**config.mk**
```make
export PLATFORM = asap7
export DESIGN_NAME = abro_input_conditioner
export DESIGN_NICKNAME = d
export VERILOG_FILES = /design/src/rtl/abro_input_conditioner.sv
export SDC_FILE = /design/constraint.sdc
export NUM_CORES = 1
export LEC_CHECK = 0
export BUFFER_PORTS_ARGS = -buffer_cell BUFx4_ASAP7_75t_R
export CORE_ASPECT_RATIO = 0.7
export CORE_MARGIN = 1.2
export CORE_UTILIZATION = 45
export CORNER = TC
export DETAILED_ROUTE_END_ITERATION = 12
export GPL_ROUTABILITY_DRIVEN = 0
export GPL_TIMING_DRIVEN = 0
export PLACE_DENSITY = 0.63
export RECOVER_POWER = 25
export SETUP_SLACK_MARGIN = 2.0
export SYNTH_ARGS = -nofsm -noshare
export SYNTH_HDL_FRONTEND = slang
export SYNTH_SLANG_ARGS = --single-unit
```
**constraint.sdc**
```tcl
# times in ps, capacitances in fF
create_clock -name clk -period 300 [get_ports clk]
set_clock_uncertainty 20 [all_clocks]
set_input_delay 30 -clock clk [delete_from_list [all_inputs] [get_ports clk]]
set_output_delay 30 -clock clk [all_outputs]
set_load 5 [all_outputs]
```
**src/rtl/abro_input_conditioner.sv**
```systemverilog
// abro_input_conditioner: synchronizes and debounces the raw A, B and
// reset-request buttons, then emits one-cycle rising-edge pulses for the
// downstream ABRO FSM. A reset-request edge masks any A/B edge that lands
// on the same clock edge.
module abro_input_conditioner #(
  parameter int unsigned DEBOUNCE_CYCLES = 4,
  parameter int unsigned CNT_W           = 8
) (
  input  logic clk,
  input  logic reset,
  input  logic a_raw,
  input  logic b_raw,
  input  logic r_raw,
  output logic A,
  output logic B,
  output logic r_pulse,
  output logic a_level,
  output logic b_level
);

  localparam int unsigned NCH  = 3;
  localparam int unsigned CH_A = 0;
  localparam int unsigned CH_B = 1;
  localparam int unsigned CH_R = 2;

  // Last count value before a new level is accepted.
  localparam logic [CNT_W-1:0] CNT_LAST = CNT_W'(DEBOUNCE_CYCLES - 1);

  logic [NCH-1:0] raw;
  logic [NCH-1:0] rise_c;

  assign raw = {r_raw, b_raw, a_raw};

  for (genvar g = 0; g < NCH; g++) begin : g_ch
    logic             s1;
    logic             s2;
    logic             st;
    logic [CNT_W-1:0] cnt;
    logic             accept_c;

    // Two-flop synchronizer followed by the hold-time debounce counter.
    always_ff @(posedge clk or posedge reset) begin
      if (reset) begin
        s1  <= 1'b0;
        s2  <= 1'b0;
        st  <= 1'b0;
        cnt <= '0;
      end else begin
        s1 <= raw[g];
        s2 <= s1;
        if (s2 == st) begin
          cnt <= '0;
        end else if (cnt == CNT_LAST) begin
          st  <= s2;
          cnt <= '0;
        end else begin
          cnt <= cnt + CNT_W'(1);
        end
      end
    end

    // A new level is accepted this edge; only 0->1 acceptances make an edge.
    assign accept_c  = (s2 != st) && (cnt == CNT_LAST);
    assign rise_c[g] = accept_c & s2;
  end

  // Registered edge pulses; a reset-request edge suppresses A/B on that edge.
  always_ff @(posedge clk or posedge reset) begin
    if (reset) begin
      A       <= 1'b0;
      B       <= 1'b0;
      r_pulse <= 1'b0;
    end else begin
      r_pulse <= rise_c[CH_R];
      A       <= rise_c[CH_A] & ~rise_c[CH_R];
      B       <= rise_c[CH_B] & ~rise_c[CH_R];
    end
  end

  assign a_level = g_ch[CH_A].st;
  assign b_level = g_ch[CH_B].st;

endmodule
```
==> results of run 1 <==
## cell families (layout without fill, tap and decap cells)
family | Yosys count | after routing | share of synthesized area, %
XOR/XNOR | 6 | 6 | 4.03
buffers and inverters | 13 | 42 | 2.93
flip-flops | 36 | 36 | 57.2
AND/OR/NAND/NOR | 59 | 59 | 25.4
other | 1 | 36 | 0.183
AO/OA/AOI/OAI | 21 | 21 | 10.3
## path summary, 6_finish.rpt
kind	start	end	slack (ps)	cells after the start
max	g_ch[2].cnt[1]	g_ch[2].cnt[6]	60	3
min	reset	g_ch[0].cnt[5]	6	4
max reg2reg	g_ch[2].cnt[1]	g_ch[2].cnt[6]	60	3
min reg2reg	g_ch[2].s1	g_ch[2].s2	22	1
max in group asynchronous	reset	g_ch[1].cnt[7]	127	6
min in group clk	b_raw	g_ch[1].s1	14	4
## sequential cells by signal, indices dropped and copies added (netlist names)
name      flops
g_ch.s2       3
r_pulse       1
g_ch.cnt     24
g_ch.s1       3
b_level       1
A             1
a_level       1
B             1
g_ch.st       1
## power groups by stage
stage	Sequential, W	Clock, W	Combinational (W)
floorplan	0.000155	0	0.000121
global placement	0.000158	0	0.000139
detailed placement	0.000158	0	0.000141
CTS	0.000155	0.0000841	0.000143
global route	0.000157	0.0000884	0.000152
finish	0.000155	0.0000826	0.000144
## final cells by class
cell class | count | area (sq um) | share of cell area [%]
Sequential cell | 36 | 13.6 | 46.4
Tie cell | 36 | 1.57 | 5.36
Clock buffer | 7 | 0.714 | 2.43
Buffer | 3 | 0.262 | 0.893
Multi-Input combinational cell | 86 | 9.48 | 32.2
Timing Repair Buffer | 22 | 2.00 | 6.80
Tap cell | 44 | 1.28 | 4.37
Inverter | 10 | 0.437 | 1.49
## Yosys cell counts (all sizes together), types with 2 or more instances
master and instances:
DFFASRHQN 36, INV 10, OR2 2, AOI21 6
NAND3 3, AND2 9, BUF 3, NOR2 3
AND3 9, OA211 3, NAND2 6, OR4 3
XOR2 6, OAI21 12, NOR3 2, AND4 9
OR5 3, OR3 9
## routing by layer
| metal | part of all wire, % | GRT usage, % |
|---|---|---|
| M2 | 44 | 11.5 |
| M3 | 48 | 9.03 |
| M4 | 5.8 | 2.09 |
| M5 | 2.3 | 1.45 |
| M6 | 0 | 0 |
| M7 | 0 | 0 |
## layout by cell type (no fill, tap or decap), drive strengths merged
cell        n
AND2        9
AND3        9
AND4        9
AND5        1
AOI21       6
BUF        32
DFFASRHQN  36
INV        10
NAND2       6
NAND3       3
NOR2        3
NOR3        2
OA211       3
OAI21      12
OR2         2
OR3         9
OR4         3
OR5         3
TIEHI      36
XOR2        6
## critical path: stages (launching register included)
cell and delay (ps):
DFFASRHQNx1 89, OR5x1 67, OAI21x1 16, OA211x2 29
## repair_timing
item,CTS,global route
hold buffers,9,2
endpoints found under the hold margin,3,7
setup buffers,0,0
## metrics by stage
step | instances | setup WS (ps) | instance area, sq um | power (W)
final | 244 | 60.2 | 29.4 | 0.000381
after global routing | 244 | 55.3 | 29.4 | 0.000397
after CTS | 240 | 59.2 | 29.0 | 0.000382
after detailed placement | 224 | 63.8 | 27.6 | 0.000299
after global placement | 224 | 67.8 | 27.6 | 0.000297
after floorplan | 171 | 73.8 | 25.4 | 0.000276
==> summary.md, run 1 <==
| Metric | Value |
|---|---|
| Status | `completed` |
| M2 wire length | `153 microns` |
| CORE AREA | `51.3 sq um` |
| Core Util, Final | `57.3%` |
| Total number of vias | `1,518` |
| DP HPWL | `241 microns` |
| IR drop worst, VDD | `5.22 mV` |
| I/O pins | `10` |
| Clock power share | `21.7%` |
| WL M4 | `20 microns` |
| Layout cell share with drive strength beyond 1 | `27.5%` |
| Cell-internal power | `0.000238 W` |
| CTS tree | `done` |
| Register bit total from synthesis | `36` |
| Synth warn | `1` |
| Antenna diodes | `0` |
| Period utilisation layout | `79.9%` |
| RSZ-0062 raised after global routing | `false` |
| Cts bufs inserted | `5` |
| HP Class | `in2async` |
| Drt wl/cell | `1.42 microns` |
| Starting Density | `46.5%` |
| Die height | `8.49 microns` |
| Grt ovf | `0` |
| Number of port buffers | `9` |
| Vias in the first global route | `1,332` |
| Final count of pins violating max slew | `0` |
| Flop pwr share | `40.6%` |
| Routed vias/inst | `6.22` |
| Pwr dens | `13,000 mW/mm^2` |
| Worst Path Required | `314 ps` |
| CTS HTree Levels | `2` |
| Critical path type | `reg2reg` |
| Max Fanout on Critical Path | `6` |
| Final Critical Period | `240 ps` |
| Clk slew on worst S/H paths | `32 ps` |
| Top area cells in the synthesized netlist | `DFFASRHQNx1 57%, OAI21x1 5.9%, XOR2x2 4.0%` |
| Global-route wire length before repair | `594 microns` |
| Initial DRC Count | `31` |
| CTS Sinks | `36` |
| Worst-case clock buffer depth | `2` |
| Mapped Area | `23.9 sq um` |
| Antenna viol nets, final | `0` |
| Seq/Total Area, Yosys | `57.2%` |
| Die X | `11.1 microns` |
| Hold Violations, Final | `0` |
| Crit path DAT | `253 ps` |
| Row Count | `22` |
| Setup TNS | `0 ps` |
| Worst slew pin tran | `70.0 ps` |
| Synth Flop Type | `DFFASRHQNx1` |
| Switching share of power | `37.5%` |
| Area grow syn2layout | `23.2%` |
| Fillers | `248` |
| Nets | `205` |
| MaxCap Viol Count | `0` |
| Final setup viols | `0` |
| Post-CTS sizing | `0` |
| First-pass DRT Iterations | `3` |
| Netlist cell types | `22` |
| Share of the synthesized area in the top cell type | `57.2%` |
| Crit path launch type | `flop` |
| Slew HR | `78.1%` |
| LEAKAGE | `18.5 nW` |
| Worst skew pair latency | `51 ps` |
| # DRC | `0` |
| Async SR Flop Fraction | `100%` |
| Mapped Cells | `136` |
| Wirelength, routed | `347 microns` |
| Tot GR Track Use | `4.92%` |
| Comb pwr share | `37.7%` |
| M3 wire len | `165 microns` |
| Fmax | `4.17 GHz` |
| Net Switching | `0.000143 W` |
| Die Area | `94.3 sq um` |
| Root Buffer | `BUFx2` |
| Syn Area/Cell | `0.175 sq um` |
| Yosys top cell by area | `DFFASRHQNx1` |
| Largest net degree at the start of global routing | `37` |
| Hold slack final | `6.24 ps` |
| Critical path capture point type | `flop` |
Note: power is estimated with default switching activity, not from simulation.
==> run 2: changes to the inputs <==
PLACE_DENSITY = 0.65   (was 0.63)
clock period = 200 ps   (was 300 ps; I/O delays follow)
==> run 2 against run 1 <==
Non-clock buffer count up 49. The run now ends with setup timing unresolved. Power up 87%. Worst setup slack worse by 83 ps. Sequential share of layout area down 6.7 points. Final area up 17%. Critical path depth up 1. Register-to-register slack worse by 83 ps. Worst hold slack better by 5.5 ps. Global-route usage up 0.89 points. First-iteration DRC count up 16%. Critical endpoint is now g_ch[1].cnt[7]. Sequential cell count unchanged. Largest power group is now combinational cells. Final cell count up 20%.
==> summary.md, run 2 (synthesized netlist as in run 1, its figures left out) <==
| Metric | Value |
|---|---|
| Final setup viols | `27` |
| Reg with most FFs | `g_ch.cnt` |
| Final instance area | `34.3 sq um` |
| CTS Sinks | `36` |
| Die height | `8.49 microns` |
| Nets | `254` |
| CTS tree | `done` |
| Die Area | `94.3 sq um` |
| Max reg flops | `24` |
| Root Buffer | `BUFx2` |
| HP Class | `in2async` |
| Commonest non-fill, non-tap cell in the layout | `BUFx3` |
| LEAKAGE | `27.2 nW` |
| Fillers | `272` |
| CORE AREA | `51.3 sq um` |
| Die X | `11.1 microns` |
| Worst-case clock buffer depth | `2` |
| Area grow syn2layout | `43.9%` |
| Tot GR Track Use | `5.81%` |
| Violated checks | `setup timing` |
| RSZ-0062 raised after global routing | `true` |
| Crit-path cells | `BUFx6f, OR4x1, OAI21x1, AND3x1` |
| Final count of pins violating max slew | `0` |
| Vias in the first global route | `1,560` |
| Layout cell share with drive strength beyond 1 | `44.0%` |
| Total number of vias | `1,768` |
| Largest net degree at the start of global routing | `37` |
| # DRC | `0` |
| Global-route wire length before repair | `705 microns` |
| Drt wl/cell | `1.44 microns` |
| First-pass DRT Iterations | `2` |
| Status | `finished, violations left` |
| Starting Density | `46.5%` |
| Max Fanout on Critical Path | `6` |
| CP max stage delay | `65 ps` |
| Cts bufs inserted | `5` |
| Slowest cell on the critical path | `DFFASRHQNx1` |
| Critical path type | `reg2reg` |
| Initial DRC Count | `36` |
| Clk slew on worst S/H paths | `31 ps` |
| IR drop worst, VDD | `9.34 mV` |
| Grt ovf | `0` |
| Core Util, Final | `66.9%` |
| Final Critical Period | `223 ps` |
| Regs by FF count | `g_ch.cnt x24, g_ch.s1 x3, g_ch.s2 x3` |
| Worst setup margin | `-22.5 ps` |
| Most frequent cells in the layout | `40 x BUFx3, 36 x DFFASRHQNx1, 36 x TIEHIx1` |
| Routed vias/inst | `6.01` |
| Worst slew pin tran | `72.6 ps` |
| Critical path capture point type | `flop` |
| Pwr dens | `20,800 mW/mm^2` |
| Final Power | `0.000714 W` |
| Slew HR | `77.3%` |
| Antenna viol nets, final | `0` |
| Row Count | `22` |
| Crit path DAT | `237 ps` |
| Wirelength, routed | `423 microns` |
| Antenna diodes | `0` |
| Placed cell areas | `27.6 sq um` |
| Worst Path Required | `214 ps` |
| Multi-input gate area | `9.72 sq um` |
| I/O pins | `10` |
| Number of port buffers | `9` |
| CTS HTree Levels | `2` |
| Crit path launch type | `flop` |
| Period utilisation layout | `111%` |
| Reg area | `13.6 sq um` |
| MaxCap Viol Count | `0` |
| Fmax | `4.49 GHz` |
| Worst skew pair latency | `52 ps` |
| Hold Violations, Final | `0` |
| Hold slack final | `11.8 ps` |
| DP HPWL | `245 microns` |
## run 2: cell count changes in the layout (fill, tap and decap cells not counted), sizes merged
| cell | before | now |
|---|---|---|
| BUF | 32 | 82 |
## run 2: per-stage QoR
stage | instances | TNS, ps | worst slack [ps]
finish | 294 | -291 | -22.5
global route | 294 | -437 | -27.0
CTS | 272 | -260 | -28.0
detailed placement | 224 | -348 | -32.1
global placement | 224 | -297 | -29.7
floorplan | 171 | -158 | -24.1
## run 2: layer usage
metal,share of wire (%),wire (microns),GRT usage (%),vias up
M1,-,-,-,665
M2,41,174,13.7,1011
M3,48,205,11.1,81
M4,7.6,32,1.91,11
M5,2.4,10,1.73,0
M6,0,0,0,0
M7,0,0,0,-
## run 2: area by class of cell
class / count / area share [%]
sequential: 36 / 39.7
multi-input combinational: 86 / 28.3
tap: 44 / 3.74
buffer: 3 / 0.934
clock buffer: 8 / 2.00
tie: 36 / 4.59
timing repair buffer: 71 / 19.3
inverter: 10 / 1.36
## run 2: power by group
| group | switching (W) | internal, W | leakage (nW) |
|---|---|---|---|
| Combinational | 0.000163 | 0.000214 | 20.9 |
| Sequential | 0.0000243 | 0.000195 | 5.58 |
| Clock | 0.0000663 | 0.0000518 | 0.716 |
| Total | 0.000253 | 0.000461 | 27.2 |
## run 2: worst paths after layout
check	start	end	slack (ps)	cells past startpoint
min	reset	g_ch[2].s1	12	5
max	g_ch[1].cnt[0]	g_ch[1].cnt[7]	-23	4
min in group clk	b_raw	g_ch[1].s1	20	5
min reg2reg	g_ch[1].s1	g_ch[1].s2	25	1
max in group asynchronous	reset	g_ch[1].cnt[2]	108	5
max reg2reg	g_ch[1].cnt[0]	g_ch[1].cnt[7]	-23	4
## run 2: critical path: cells and delay by family (launching register included)
family,cells,cell delay (ps)
buf+inv,1,25
flops,1,65
compound gates,1,18
simple gates,2,76
## run 2: what timing repair did
item,4_1_cts,5_1_grt
setup buffers,31,14
hold buffers,9,6
pin swaps,27,19
hold endpoints to repair,3,8
endpoints found under the setup margin,26,34
resized for setup,14,8
==> run 3: changes to the inputs <==
--- a/constraint.sdc
+++ b/constraint.sdc
@@ -4,3 +4,3 @@
 set_input_delay 20 -clock clk [delete_from_list [all_inputs] [get_ports clk]]
 set_output_delay 20 -clock clk [all_outputs]
-set_load 5 [all_outputs]
+set_load 10 [all_outputs]
==> run 3 against run 2 <==
Die area unchanged. Count of clock-buffer cells in the layout unchanged. The run still ends with setup timing unresolved. Largest power group unchanged. Highest routed layer unchanged. Sequential power about the same.
==> summary.md, run 3 (synthesized netlist as in run 1, its figures left out) <==
| Metric | Value |
|---|---|
| Inst Count DP | `224` |
| Fmax | `4.49 GHz` |
| # DRC | `0` |
| CTS tree | `done` |
| Largest net degree at the start of global routing | `37` |
| IR drop worst, VDD | `8.23 mV` |
| HP Class | `in2reg` |
| Die X | `11.1 microns` |
| DP HPWL | `238 microns` |
| Violated checks | `setup timing` |
| Slew HR | `67.9%` |
| Commonest non-fill, non-tap cell in the layout | `BUFx3` |
| Placed cell areas | `27.6 sq um` |
| Hold Violations, Final | `0` |
| Hold Path Sink | `g_ch[0].s1` |
| CTS Sinks | `36` |
| Drt wl/cell | `1.40 microns` |
| Critical path type | `reg2reg` |
| Clk slew on worst S/H paths | `33 ps` |
| Status | `finished, violations left` |
| Reg with most FFs | `g_ch.cnt` |
| Vias in the first global route | `1,570` |
| Antenna viol nets, final | `0` |
| CP top delay family | `simple AND/OR/NAND/NOR gates` |
| Wirelength, routed | `410 microns` |
| Post-Layout Cell Count | `292` |
| I/O pins | `10` |
| Final count of pins violating max slew | `0` |
| Final Power | `0.000725 W` |
| MaxCap Viol Count | `0` |
| Routed vias/inst | `6.02` |
| Final instance area | `34.4 sq um` |
| Worst Path Required | `213 ps` |
| Root Buffer | `BUFx2` |
| Worst-case clock buffer depth | `2` |
| R2R Path End | `g_ch[1].cnt[7]` |
| Crit path DAT | `236 ps` |
| Max Fanout on Critical Path | `5` |
| Number of port buffers | `9` |
| Period utilisation layout | `111%` |
| RSZ-0062 raised after global routing | `true` |
| Final setup viols | `28` |
| Worst reg2reg path startpoint | `g_ch[1].cnt[0]` |
| First-pass DRT Iterations | `2` |
| Hold path startpoint | `a_raw` |
| Layout cell share with drive strength beyond 1 | `43.1%` |
| Worst slew pin tran | `103 ps` |
| LEAKAGE | `27.7 nW` |
| Die Area | `94.3 sq um` |
| Starting Density | `46.5%` |
| Area grow syn2layout | `44.0%` |
| Grt ovf | `0` |
| Tot GR Track Use | `5.77%` |
| Max reg flops | `24` |
| Global-route wire length before repair | `699 microns` |
| Initial DRC Count | `34` |
| Worst setup margin | `-22.6 ps` |
| Worst hold path cell count | `4` |
| Worst skew pair latency | `52 ps` |
| Critical path capture point type | `flop` |
| Slowest cell on the critical path | `DFFASRHQNx1` |
| Antenna diodes | `0` |
| Row Count | `22` |
| Crit-path cells | `BUFx3, OR4x1, OAI21x1, AND3x1` |
| Pwr dens | `21,100 mW/mm^2` |
| Cts bufs inserted | `5` |
| Total number of vias | `1,758` |
| CTS HTree Levels | `2` |
| Regs by FF count | `g_ch.cnt x24, g_ch.s1 x3, g_ch.s2 x3` |
| Final Critical Period | `223 ps` |
| R2R depth | `4` |
| Crit path launch type | `flop` |
| Die height | `8.49 microns` |
| Nets | `252` |
| Most frequent cells in the layout | `41 x BUFx3, 36 x DFFASRHQNx1, 36 x TIEHIx1` |
| CP max stage delay | `62 ps` |
| FF-to-FF setup slack | `-23 ps` |
| Buf/Inv on CP | `1` |
| CORE AREA | `51.3 sq um` |
run 3: cell types whose count changed in the layout (fill, tap and decap cells not counted):
cell / before / now
BUFx2: 24 / 20
BUFx6f: 10 / 14
BUFx4f: 3 / 0
AND2x2: 9 / 8
AND2x4: 0 / 1
BUFx3: 40 / 41
NOR2x1: 0 / 1
NOR2x2: 3 / 2
run 3: repair_timing:
action / CTS / global route
setup buffers: 35 / 10
setup endpoints to repair: 29 / 35
hold endpoints to repair: 3 / 13
hold buffers: 9 / 4
pin swaps: 29 / 14
gates resized for setup: 18 / 5
run 3: worst max-delay path by stage:
stage | start | end | slack [ps] | depth (start not counted)
5_1_grt | g_ch[2].cnt[0] | g_ch[2].cnt[4] | -26 | 4
6_report | g_ch[1].cnt[0] | g_ch[1].cnt[7] | -23 | 4
3_5_place_dp | g_ch[2].cnt[1] | g_ch[2].cnt[6] | -30 | 3
4_1_cts | g_ch[2].cnt[2] | g_ch[2].cnt[4] | -20 | 3
3_3_place_gp | g_ch[2].cnt[1] | g_ch[2].cnt[6] | -30 | 3
2_1_floorplan | g_ch[2].cnt[1] | g_ch[2].cnt[6] | -24 | 3
run 3: power by group:
group | total (W) | internal, W | switching [W]
Sequential | 0.000219 | 0.000195 | 0.0000238
Clock | 0.000119 | 0.0000519 | 0.0000670
Combinational | 0.000387 | 0.000212 | 0.000175
run 3: routing by layer:
metal / global-route usage [%] / part of all wire [%] / wire length [microns]
M2: 13.1 / 41 / 167
M3: 11.3 / 49 / 199
M4: 2.26 / 8.8 / 36
M5: 1.50 / 1.5 / 6
M6: 0 / 0 / 0
M7: 0 / 0 / 0
run 3: layout make-up:
class | instances | area, sq um
Inverter | 10 | 0.467
Tie cell | 36 | 1.57
Timing Repair Buffer | 69 | 6.66
Fill cell | 270 | 17.0
Buffer | 3 | 0.321
Multi-Input combinational cell | 86 | 9.72
Tap cell | 44 | 1.28
Clock buffer | 8 | 0.685
Sequential cell | 36 | 13.6
run 3: worst min-delay path: cells and delay by family:
kind | cells | cell delay (ps)
buffers and inverters | 4 | 75
run 3: per-stage QoR:
step	hold slack (ps)	worst slack, ps	util, %	setup TNS, ps
CTS	1.05	-20.3	63.6	-263
floorplan	-10.4	-24.1	-	-158
detailed placement	12.6	-30.5	53.8	-333
global placement	12.5	-29.7	53.8	-300
finish	4.66	-22.6	67.0	-312
global route	0.106	-26.2	67.0	-461
